--- src/rtl/bit_length_scan_if.sv ---
`default_nettype none
// ============================================================================
//  Module      : bit_length_scan_if
//  Description : Request/result bundle for bit_length_scan. The requester
//                drives start/mode/num_in. The scanner returns busy, the done
//                pulse and the held results.
//  Revision    : 1.0 - initial release
// ============================================================================
interface bit_length_scan_if #(
    parameter int WIDTH = 64
);
    localparam int LW = $clog2(WIDTH + 1);

    logic             start;
    logic             mode;
    logic [WIDTH-1:0] num_in;
    logic             busy;
    logic             done;
    logic [LW-1:0]    len_out;
    logic             zero_out;

    modport master (
        output start, mode, num_in,
        input  busy, done, len_out, zero_out
    );

    modport slave (
        input  start, mode, num_in,
        output busy, done, len_out, zero_out
    );
endinterface
`default_nettype wire

--- src/rtl/bit_length_scan.sv ---
`default_nettype none
// ============================================================================
//  Module      : bit_length_scan
//  Description : Multi-cycle bit-length (mode 0) / trailing-zero (mode 1)
//                scanner. It examines STEP bits per clock over a latched
//                WIDTH-bit operand.
//                Optional macro BITLEN_EARLY_EXIT_EN: stop at the first chunk
//                that contains a one. Without the macro every scan takes
//                WIDTH/STEP cycles, so the scan time does not depend on data.
//  Revision    : 1.0 - initial release
// ============================================================================
module bit_length_scan #(
    parameter int WIDTH = 64,
    parameter int STEP  = 4
) (
    input  logic             clk,
    input  logic             rstn,
    bit_length_scan_if.slave bus
);
    localparam int LW  = $clog2(WIDTH + 1);
    localparam int NCH = WIDTH / STEP;
    localparam int CW  = (NCH > 1) ? $clog2(NCH) : 1;

    localparam logic [CW-1:0] LAST_CHUNK = CW'(NCH - 1);
    localparam logic [LW-1:0] WIDTH_LEN  = LW'(WIDTH);

    typedef enum logic [0:0] {
        IDLE = 1'b0,
        SCAN = 1'b1
    } state_t;

    state_t           state_q, state_d;
    logic [WIDTH-1:0] num_q, num_d;
    logic             mode_q, mode_d;
    logic [CW-1:0]    cnt_q, cnt_d;
    logic             found_q, found_d;
    logic [LW-1:0]    res_q, res_d;
    logic             busy_q, busy_d;
    logic             done_q, done_d;
    logic [LW-1:0]    len_out_q, len_out_d;
    logic             zero_out_q, zero_out_d;

    logic [CW-1:0]    chunk_idx;
    logic [STEP-1:0]  chunk;
    logic             hit;
    int               bit_pos;
    logic [LW-1:0]    hit_val;

    // Select the current chunk and locate its winning bit. Mode 0 walks down
    // from the MSB chunk and takes the highest set bit. Mode 1 walks up from
    // the LSB chunk and takes the lowest set bit.
    always_comb begin
        chunk_idx = mode_q ? cnt_q : (LAST_CHUNK - cnt_q);
        chunk     = num_q[int'(chunk_idx) * STEP +: STEP];
        hit       = |chunk;
        bit_pos   = 0;
        if (mode_q) begin
            for (int i = STEP - 1; i >= 0; i--) begin
                if (chunk[i]) bit_pos = i;
            end
        end else begin
            for (int i = 0; i < STEP; i++) begin
                if (chunk[i]) bit_pos = i;
            end
        end
        // The bit length is the index plus one. The trailing-zero count is the index itself.
        hit_val = LW'(int'(chunk_idx) * STEP + bit_pos + (mode_q ? 0 : 1));
    end

    logic          found_any;
    logic [LW-1:0] res_now;
    logic          last;

    // Next-state logic: accept a request when idle, then advance one chunk
    // per edge until the terminating chunk.
    always_comb begin
        state_d    = state_q;
        num_d      = num_q;
        mode_d     = mode_q;
        cnt_d      = cnt_q;
        found_d    = found_q;
        res_d      = res_q;
        busy_d     = busy_q;
        done_d     = 1'b0;
        len_out_d  = len_out_q;
        zero_out_d = zero_out_q;

        found_any  = found_q | hit;
        res_now    = found_q ? res_q : hit_val;
`ifdef BITLEN_EARLY_EXIT_EN
        last       = (cnt_q == LAST_CHUNK) || found_any;
`else
        last       = (cnt_q == LAST_CHUNK);
`endif

        case (state_q)
            IDLE: begin
                if (bus.start) begin
                    num_d   = bus.num_in;
                    mode_d  = bus.mode;
                    cnt_d   = '0;
                    found_d = 1'b0;
                    res_d   = '0;
                    busy_d  = 1'b1;
                    state_d = SCAN;
                end
            end
            SCAN: begin
                // Only the first chunk that contains a one records the result.
                if (!found_q && hit) begin
                    found_d = 1'b1;
                    res_d   = hit_val;
                end
                if (last) begin
                    len_out_d  = found_any ? res_now : (mode_q ? WIDTH_LEN : '0);
                    zero_out_d = ~found_any;
                    done_d     = 1'b1;
                    busy_d     = 1'b0;
                    state_d    = IDLE;
                end else begin
                    cnt_d = cnt_q + 1'b1;
                end
            end
            default: state_d = IDLE;
        endcase
    end

    // State and output registers with synchronous active-low reset.
    always_ff @(posedge clk) begin
        if (!rstn) begin
            state_q    <= IDLE;
            num_q      <= '0;
            mode_q     <= 1'b0;
            cnt_q      <= '0;
            found_q    <= 1'b0;
            res_q      <= '0;
            busy_q     <= 1'b0;
            done_q     <= 1'b0;
            len_out_q  <= '0;
            zero_out_q <= 1'b0;
        end else begin
            state_q    <= state_d;
            num_q      <= num_d;
            mode_q     <= mode_d;
            cnt_q      <= cnt_d;
            found_q    <= found_d;
            res_q      <= res_d;
            busy_q     <= busy_d;
            done_q     <= done_d;
            len_out_q  <= len_out_d;
            zero_out_q <= zero_out_d;
        end
    end

    assign bus.busy     = busy_q;
    assign bus.done     = done_q;
    assign bus.len_out  = len_out_q;
    assign bus.zero_out = zero_out_q;

endmodule
`default_nettype wire

--- src/flat_wrapper.sv ---
// flat-port wrapper written by rule: the top's interface ports become plain ports
module bit_length_scan_flat 
#(
    parameter int WIDTH = 64,
    parameter int STEP  = 4
)
  (clk, rstn, bus_start, bus_mode, bus_num_in, bus_busy, bus_done, bus_len_out, bus_zero_out);
  bit_length_scan_if #(.WIDTH(WIDTH)) bus_i ();
  input  logic clk;
  input  logic rstn;
  input wire logic [$bits(bus_i.start)-1:0] bus_start;
  input wire logic [$bits(bus_i.mode)-1:0] bus_mode;
  input wire logic [$bits(bus_i.num_in)-1:0] bus_num_in;
  output wire logic [$bits(bus_i.busy)-1:0] bus_busy;
  output wire logic [$bits(bus_i.done)-1:0] bus_done;
  output wire logic [$bits(bus_i.len_out)-1:0] bus_len_out;
  output wire logic [$bits(bus_i.zero_out)-1:0] bus_zero_out;
  assign bus_i.start = bus_start;
  assign bus_i.mode = bus_mode;
  assign bus_i.num_in = bus_num_in;
  assign bus_busy = bus_i.busy;
  assign bus_done = bus_i.done;
  assign bus_len_out = bus_i.len_out;
  assign bus_zero_out = bus_i.zero_out;
  bit_length_scan #(.WIDTH(WIDTH), .STEP(STEP)) u_core (.clk(clk), .rstn(rstn), .bus(bus_i));
endmodule
--- config.mk ---
export PLATFORM = asap7
export DESIGN_NAME = bit_length_scan_flat
export DESIGN_NICKNAME = d
export VERILOG_FILES = /design/src/rtl/bit_length_scan_if.sv /design/src/rtl/bit_length_scan.sv /design/src/flat_wrapper.sv
export SDC_FILE = /design/constraint.sdc
export NUM_CORES = 1
export LEC_CHECK = 0
export BUFFER_PORTS_ARGS = -buffer_cell BUFx2_ASAP7_75t_R
export CAP_MARGIN = 0
export CORE_ASPECT_RATIO = 1.5
export CORE_UTILIZATION = 53
export CORNER = TC
export CTS_CLUSTER_DIAMETER = 25
export DETAILED_ROUTE_END_ITERATION = 12
export MAX_ROUTING_LAYER = M5
export PLACE_DENSITY = 0.86
export SLEW_MARGIN = 20
export SYNTH_ARGS = -nofsm -noshare
export SYNTH_HDL_FRONTEND = slang
export SYNTH_SLANG_ARGS = --single-unit
--- constraint.sdc ---
# times in ps, capacitances in fF
create_clock -name clk -period 350 [get_ports clk]
set_input_delay 70 -clock clk [delete_from_list [all_inputs] [get_ports clk]]
set_output_delay 70 -clock clk [all_outputs]
set_load 3 [all_outputs]
Word-level counts from Yosys, hierarchy flattened
Cells that the tools add are included.
Widths: inputs -> output; s select.
{"block": "word_totals", "ff_bits": 88, "inputBits": 68, "out_inout_bits": 10, "word_cells": 61}
{"block": "classes", "n_addsub": 4, "n_eq_ne": 5, "shifts": 1, "n_mux": 29, "n_bitwise": 3, "n_reduce_logical": 9}
{"operator": "$shiftx 64x7->4", "count": 1}
{"operator": "$mux 7", "count": 5}
{"operator": "$add 7x7->7", "count": 2}
{"operator": "$mux 2", "count": 7}
{"operator": "$pmux 7 s2", "count": 1}
{"operator": "$mux 4", "count": 3}
{"operator": "$reduce_and 2->1", "count": 6}
{"operator": "$mux 1", "count": 9}
{"operator": "$ne 2x2->1 const B", "count": 4}
{"operator": "$pmux 4 s2", "count": 1}
{"operator": "$pmux 1 s2", "count": 3}
{"operator": "$add 4x1->4 const B", "count": 1}
{"operator": "$eq 4x4->1 const B", "count": 1}
{"operator": "$reduce_or 4->1", "count": 1}
{"operator": "$sub 4x4->4 const A", "count": 1}
{"operator": "$not 1->1", "count": 2}
{"operator": "$logic_and 1x1->1", "count": 1}
{"operator": "$logic_not 1->1", "count": 1}
{"operator": "$or 1x1->1", "count": 1}

Logic depth before layout (Yosys ltp)
Gate-level depths: netlist (run 1).
{"block": "depth", "ltp_word": 12, "ltp_mapped": 11, "depth_no_buf": 8}

Least setup slack after synthesis (run 1)
Ideal clock, no wire load.
{"block": "synth_path", "path_type": "register to register", "from": "reg u_core.mode_q", "to": "reg u_core.res_q[3]", "setup_ps": 20.3, "arrival_ps": 348.9, "t_required_ps": 329.7, "setup_slack_ps": -19.2, "stages_incl_launch_ff": 11, "path_buffers": 2, "period_less_slack_ps": 369.2, "cell_sequence": "DFFHQNx1 XOR2x2 BUFx6f AND2x2 OA21x2 OR5x1 OAI21x1 OR4x1 BUFx6f AND4x1 AO32x2"}
{"block": "synth_via", "elab_chain_cells": 11, "elab_cells_between_ends": 19, "cone_classes": "add/sub: 2; eq/ne: 1; shift: 1; mux: 12; reduce/logical: 3"}
{"item": "from (decl)", "line_no": "bit_length_scan.sv:34", "text": "logic mode_q, mode_d;"}
{"item": "from (signal assigned)", "line_no": "bit_length_scan.sv:144", "text": "mode_q <= mode_d;"}
{"item": "$mux 4", "line_no": "bit_length_scan.sv:53", "text": "chunk_idx = mode_q ? cnt_q : (LAST_CHUNK - cnt_q);"}
{"item": "$shiftx 64x7->4", "line_no": "bit_length_scan.sv:54", "text": "chunk = num_q[int'(chunk_idx) * STEP +: STEP];"}
{"item": "$mux 2 (4 in series)", "line_no": "bit_length_scan.sv:59", "text": "if (chunk[i]) bit_pos = i;"}
{"item": "$mux 2", "line_no": "bit_length_scan.sv:57", "text": "if (mode_q) begin"}
{"item": "$add 7x7->7 (2 in series)", "line_no": "bit_length_scan.sv:67", "text": "hit_val = LW'(int'(chunk_idx) * STEP + bit_pos + (mode_q ? 0 : 1));"}
{"item": "$mux 7", "line_no": "bit_length_scan.sv:110", "text": "if (!found_q && hit) begin"}
{"item": "$pmux 7 s2", "line_no": "bit_length_scan.sv:96", "text": "case (state_q)"}
{"item": "to (signal assigned)", "line_no": "bit_length_scan.sv:147", "text": "res_q <= res_d;"}
{"item": "to (decl)", "line_no": "bit_length_scan.sv:37", "text": "logic [LW-1:0] res_q, res_d;"}
Several ways; a longest one is shown, not always the timed one. The select of a mux whose other input is x is not followed.
A chain may end at the register's enable or synchronous reset.

Worst setup path in the final report (run 1)
{"block": "layout_path", "from": "reg u_core.mode_q", "to": "reg u_core.len_out_q[5], in the netlist u_core.bus.len_out[5]"}
{"block": "layout_via", "elab_chain_cells": 11, "elab_cells_between_ends": 17, "cone_classes": "add/sub: 2; shift: 1; mux: 12; bitwise: 1; reduce/logical: 1"}
{"item": "$mux 4", "line_no": "bit_length_scan.sv:53"}
{"item": "$shiftx 64x7->4", "line_no": "bit_length_scan.sv:54"}
{"item": "$mux 2 (4 in series)", "line_no": "bit_length_scan.sv:59"}
{"item": "$mux 2", "line_no": "bit_length_scan.sv:57"}
{"item": "$add 7x7->7 (2 in series)", "line_no": "bit_length_scan.sv:67"}
{"item": "$mux 7", "line_no": "bit_length_scan.sv:89", "text": "res_now = found_q ? res_q : hit_val;"}
{"item": "$mux 7 *", "line_no": "bit_length_scan.sv:115", "text": "len_out_d = found_any ? res_now : (mode_q ? WIDTH_LEN : '0);"}
{"item": "to (signal assigned)", "line_no": "bit_length_scan.sv:150", "text": "len_out_q <= len_out_d;"}
{"item": "to (decl)", "line_no": "bit_length_scan.sv:40", "text": "logic [LW-1:0] len_out_q, len_out_d;"}
Every way passes the cells marked *; elsewhere a longest branch is shown, timed or not.

==> flow_metrics.tcl, run 1 <==
set metrics [dict create \
    dr.pass1.iters 4 \
    synth-seq-area-share 0.353 \
    netlist-cell-type-count 39 \
    vias 5301 \
    yosys_warnings 1 \
    synth_nets 621 \
    p_leak_nw 74.5 \
    synth-seq-cells 88 \
    place.gp.congestion 0.677 \
    setup_violations 16 \
    synth.top_cell.area_share 0.353 \
    crit_path_end_kind "flip-flop" \
    cts_tree "built" \
    drive_gt1_frac 0.531 \
    grt_max_degree 80 \
    final_antenna_net_count 0 \
    grt_pass1_vias 5236 \
    vdd_drop_max_uv 4110 \
    crit_top_cell "BUFx3" \
    diodes 0 \
    place_area_um2 80.2 \
    die-width_um 11.6 \
    critPathLaunchType "flip-flop" \
    row_count 52 \
    avgSynthCellArea_um2 0.131 \
    clock-sinks 88 \
    timing.critical_path.arrival_ps 455 \
    finalWirelength_mm 1.45 \
    min_period_over_period 1.12 \
    grt_usage 0.123 \
    fill_cells 718 \
    worst_slew_pin_slew_ps 160 \
    synth_cells 553 \
    fin_nets 702 \
    clk_pin_slew_ps 28 \
    post-dp-hpwl_mm 1.08 \
    hold_viol 0 \
    finalClockSkew_ps 5.15 \
    drt_iter0_markers 133 \
    rsz0062_at_grt "true" \
    hp-class "in -> reg" \
    maxCapViolations 0 \
    min_period_ps 393 \
    whs_ps 32.5 \
    violations "negative setup slack" \
    cpPeakStageDelay_ps 82 \
    cts-root-buf "BUFx4" \
    setup_ws_ps -43.5 \
    post-place-cells 718 \
    netlist_top_cells_area "DFFHQNx1 (35%), OA211x2 (12%), NAND2x1 (8.7%), AND2x2 (7.1%), OA21x2 (5.2%)" \
    worst-setup-path-type "reg -> reg" \
    final_core_util 0.624 \
    wl_per_cell_um 1.95 \
    synthToLayoutAreaGrowth_pct 14.5 \
    crit_chain "BUFx4f, BUFx3, XOR2x2, OR5x1, OAI21x1, OR4x1, BUFx3, OA211x2, OA21x2" \
    fmax_mhz 2540 \
    clk_latency_ps 66 \
    slowest_stage "DFFHQNx2" \
    relSlewSlack 0.500 \
    core-area_um2 133 \
    yosys.area.top_type "DFFHQNx1" \
    gr-total-overflow 0 \
    status "complete, but fails checks" \
    die_y_um 16.3 \
    instances_no_fill 742 \
    cts_hold_buffers 0 \
    drc 0 \
    grt_pass1_wl_mm 2.36 \
    path_max_fanout 7 \
    portBuffers 77 \
    fin_area_um2 83.2 \
    netlist_top_cells_count "DFFHQNx1 (88), OA211x2 (75), NAND2x1 (72)" \
    netlist_area_um2 72.7 \
    p_per_area_nw_per_um2 9350 \
    htree_levels 3 \
    start_util 0.545 \
    critPathRequiredTime_ps 412 \
    die_area_um2 189 \
    yosys_most_used_dff "DFFHQNx1" \
    async_flop_share 0 \
    yosysMostFrequentCell "DFFHQNx1" \
    cts_made_buffers 9 \
    slew_viol_final 0 \
    io_pins 78 \
    clock_path_buffers 2 \
    vias_per_cell 7.14 \
]
[worst max-delay path, delay by kind of cell, from the launching register on]
family	cells	cell delay, ps
buffers and inverters	3	89
AOI/OAI and AO/OA	3	82
DFF	1	82
and+or+nand+nor	2	88
xor gates and xnor gates	1	46
[power breakdown]
group          switching [mW]  total [mW]  internal [mW]
sequential             0.0224       0.347          0.325
clock                  0.0970       0.182         0.0854
combinational           0.110       0.249          0.139
[through the flow]
| step | setup WS, ps | power [mW] | TNS [ps] |
|---|---|---|---|
| floorplan | -18.0 | 0.560 | -51.5 |
| global placement | -42.7 | 0.591 | -425 |
| detailed placement | -50.5 | 0.594 | -529 |
| CTS | -37.4 | 0.774 | -446 |
| global route | -47.7 | 0.799 | -639 |
| finish | -43.5 | 0.778 | -541 |
[per-layer routing]
metal,global-route usage,routed length [µm],part of all wire
M5,0.0348,69,0.048
M4,0.0213,91,0.063
M6,-,0,0
M7,-,0,0
M2,0.186,498,0.34
M3,0.213,788,0.54
[sequential cells by signal, indices dropped and copies added, names as in the netlist]
register and count:
u_core.num_q 64, u_core.bus.len_out 7, u_core.res_q 7, u_core.cnt_q 4, u_core.bus.busy 1, u_core.bus.done 1, u_core.bus.zero_out 1, u_core.found_q 1
u_core.mode_q 1, u_core.state_q 1
[timing repair]
item                                    CTS  global route
setup buffers                             2             5
resized for setup                         7             4
pin swaps                                10             6
endpoints found under the setup margin   16            16
cloned                                    2             0
[worst paths after layout]
| kind | startpoint | endpoint | slack (ps) | depth (start not counted) |
|---|---|---|---|---|
| worst max-delay path | u_core.mode_q | u_core.bus.len_out[5] | -43 | 9 |
| worst min-delay path | bus_num_in[32] | u_core.num_q[32] | 32 | 2 |
| worst max register to register | u_core.mode_q | u_core.bus.len_out[5] | -43 | 9 |
| worst min register to register | u_core.bus.len_out[6] | u_core.bus.len_out[6] | 69 | 2 |
[cell usage in the layout, fill, tap and decap left out, types with 7 or more instances in the layout]
cell type,synthesis,final
AND2x2,59,56
AND3x1,11,11
AO21x1,26,26
AO32x1,7,7
BUFx2,32,80
BUFx3,3,24
BUFx4,0,9
BUFx6f,6,10
DFFHQNx1,88,86
INVx1,22,22
NAND2x1,72,72
OA211x2,75,75
OA21x2,37,37
OA22x2,8,8
OAI21x1,13,13
OAI22x1,10,10
OR2x2,9,9
OR3x1,15,15
[cell type report]
type	instances	area, µm²	share of cell area
multi-input combinational	396	42.0	0.504
sequential	88	25.7	0.309
timing repair buffer	115	9.72	0.117
tap	104	3.03	0.0364
clock buffer	13	1.57	0.0189
inverter	24	1.09	0.0131
clock inverter	2	0.146	0.00175
[logic make-up after synthesis]
| kind of cell | after synthesis | synth area share |
|---|---|---|
| buffers and inverters | 70 | 0.0748 |
| flip-flops | 88 | 0.353 |
| XOR/XNOR | 11 | 0.0255 |
| AND/OR/NAND/NOR | 190 | 0.236 |
| AO/OA/AOI/OAI | 194 | 0.311 |
Power figures use the tool's default switching activity.
==> inputs of run 2 (changes only) <==
Settings changed: CORE_ASPECT_RATIO 1.5 to unset.
==> run 2 against run 1 <==
Compared with the run above: non-clock buffer count rose by 2; setup slack better by 16 ps; cell area about the same; critical path type unchanged; hold slack got worse by 0.29 ps; the run still ends with negative setup slack unresolved; via count shrank 0.13%.
==> flow_metrics.tcl, run 2 (synthesis results as in run 1) <==
set metrics [dict create \
    core-area_um2 135 \
    hold_path_depth 2 \
    grt_pass1_wl_mm 2.39 \
    grt_max_degree 99 \
    vdd_drop_max_uv 3230 \
    p_leak_nw 75.2 \
    drive_gt1_frac 0.535 \
    grt_usage 0.125 \
    clock_path_buffers 2 \
    final_common_cell "DFFHQNx1" \
    r2r_start "u_core.mode_q" \
    violations "negative setup slack" \
    dr.pass1.iters 4 \
    r2r_end "u_core.res_q[0]" \
    wl_per_cell_um 1.98 \
    vias_per_cell 7.28 \
    hold_end "u_core.num_q[11]" \
    synthToLayoutAreaGrowth_pct 14.5 \
    fmax_mhz 2650 \
    critPathLaunch "u_core.mode_q" \
    worst_slew_pin_slew_ps 194 \
    start_util 0.537 \
    slew_viol_final 0 \
    instances_no_fill 727 \
    finalClockSkew_ps 4.36 \
    post-place-cells 707 \
    reg2reg_depth 10 \
    place_area_um2 80.8 \
    critPathRequiredTime_ps 403 \
    min_from "bus_num_in[11]" \
    cts_tree "built" \
    drt_iter0_markers 120 \
    fin_area_um2 83.2 \
    layout_common_cells "DFFHQNx1 (87), BUFx2 (80), OA211x2 (75), NAND2x1 (71), AND2x2 (55)" \
    final_antenna_net_count 0 \
    portBuffers 77 \
    largest_register_ffs 64 \
    post-dp-hpwl_mm 1.06 \
    grt_pass1_vias 5155 \
    die-width_um 13.7 \
    clk_pin_slew_ps 26 \
    clock-sinks 88 \
    die_area_um2 188 \
    vias 5294 \
    drc 0 \
    place.gp.congestion 0.653 \
    maxCapViolations 0 \
    worst-setup-path-type "reg -> reg" \
    critPathLaunchType "flip-flop" \
    p_per_area_nw_per_um2 9280 \
    setup_ws_ps -27.7 \
    finalWirelength_mm 1.44 \
    fin_nets 704 \
    largest_register "u_core.num_q" \
    crit_path_end_kind "flip-flop" \
    relSlewSlack 0.395 \
    hp-class "in -> reg" \
    cts-root-buf "BUFx4" \
    htree_levels 3 \
    io_pins 78 \
    rsz0062_at_grt "true" \
    cts_made_buffers 9 \
    min_period_ps 378 \
    min_period_over_period 1.08 \
    fill_cells 677 \
    status "complete, but fails checks" \
    row_count 43 \
    cts_hold_buffers 0 \
    gr-total-overflow 0 \
    hold_viol 0 \
    ff2ff_setup_slack_ps -28 \
    die_y_um 13.7 \
    timing.critical_path.arrival_ps 431 \
    setup_violations 16 \
    diodes 0 \
    clk_latency_ps 65 \
    path_max_fanout 9 \
]
## run 2: changes by cell type in the layout (fill, tap and decap cells not counted)
cell | previous run | this run
BUFx6f | 10 | 12
NOR2x1 | 6 | 5
BUFx4f | 3 | 2
NOR2x2 | 0 | 1
AND2x2 | 56 | 55
DFFHQNx1 | 86 | 87
NAND2x1 | 72 | 71
NAND2x2 | 3 | 4
DFFHQNx2 | 2 | 1
BUFx3 | 24 | 26
AND2x4 | 4 | 5
## run 2: through the flow
stage	setup WS [ps]	power [mW]	util	setup TNS [ps]	hold slack, ps
2_1_floorplan	-18.0	0.560	-	-51.5	66.4
3_3_place_gp	-18.3	0.599	0.596	-219	67.4
3_5_place_dp	-26.8	0.603	0.596	-343	67.4
4_1_cts	-27.2	0.770	0.613	-310	31.2
5_1_grt	-36.9	0.795	0.614	-461	27.2
6_report	-27.7	0.772	0.614	-316	32.2
## run 2: cell type report
type | instances | area [µm²] | share of cell area
flip-flops and latches | 88 | 25.7 | 0.309
multi-input cells | 396 | 42.1 | 0.506
clock buffers | 14 | 1.46 | 0.0175
clock inverters | 2 | 0.146 | 0.00175
repair buffers | 117 | 10.2 | 0.122
well taps | 86 | 2.51 | 0.0301
inverters | 24 | 1.09 | 0.0131
## run 2: worst max-delay path, cell delays in order, from the launching register on
cell and delay [ps]:
DFFHQNx2 79, BUFx3 29, XOR2x1 34, AND2x2 30, OA21x2 23, OR5x1 54
OAI21x1 14, OR4x1 25, BUFx6f 22, AND3x1 27, AO32x1 26
## run 2: how the worst max path moves through the flow
stage | endpoint | slack [ps]
final | u_core.res_q[0] | -28
after global placement | u_core.bus.len_out[0] | -18
after global routing | u_core.res_q[0] | -37
after floorplan | u_core.res_q[3] | -18
after detailed placement | u_core.bus.len_out[0] | -27
after CTS | u_core.res_q[1] | -27
## run 2: metal layers
metal | vias to the layer above | track usage | wire length (µm)
M1 | 2125 | - | -
M2 | 2800 | 0.215 | 562
M3 | 306 | 0.189 | 694
M4 | 63 | 0.0243 | 119
M5 | 0 | 0.0393 | 63
M6 | 0 | - | 0
M7 | - | - | 0
## run 2: report_power, final
group	internal, mW	switching (mW)
clock network	0.0741	0.0982
logic	0.142	0.111
registers	0.324	0.0216
## run 2: timing repair
item,4_1_cts,5_1_grt
pin swaps,17,13
endpoints found under the setup margin,16,16
gates resized for setup,6,4
setup buffers,2,0
gates cloned,2,0
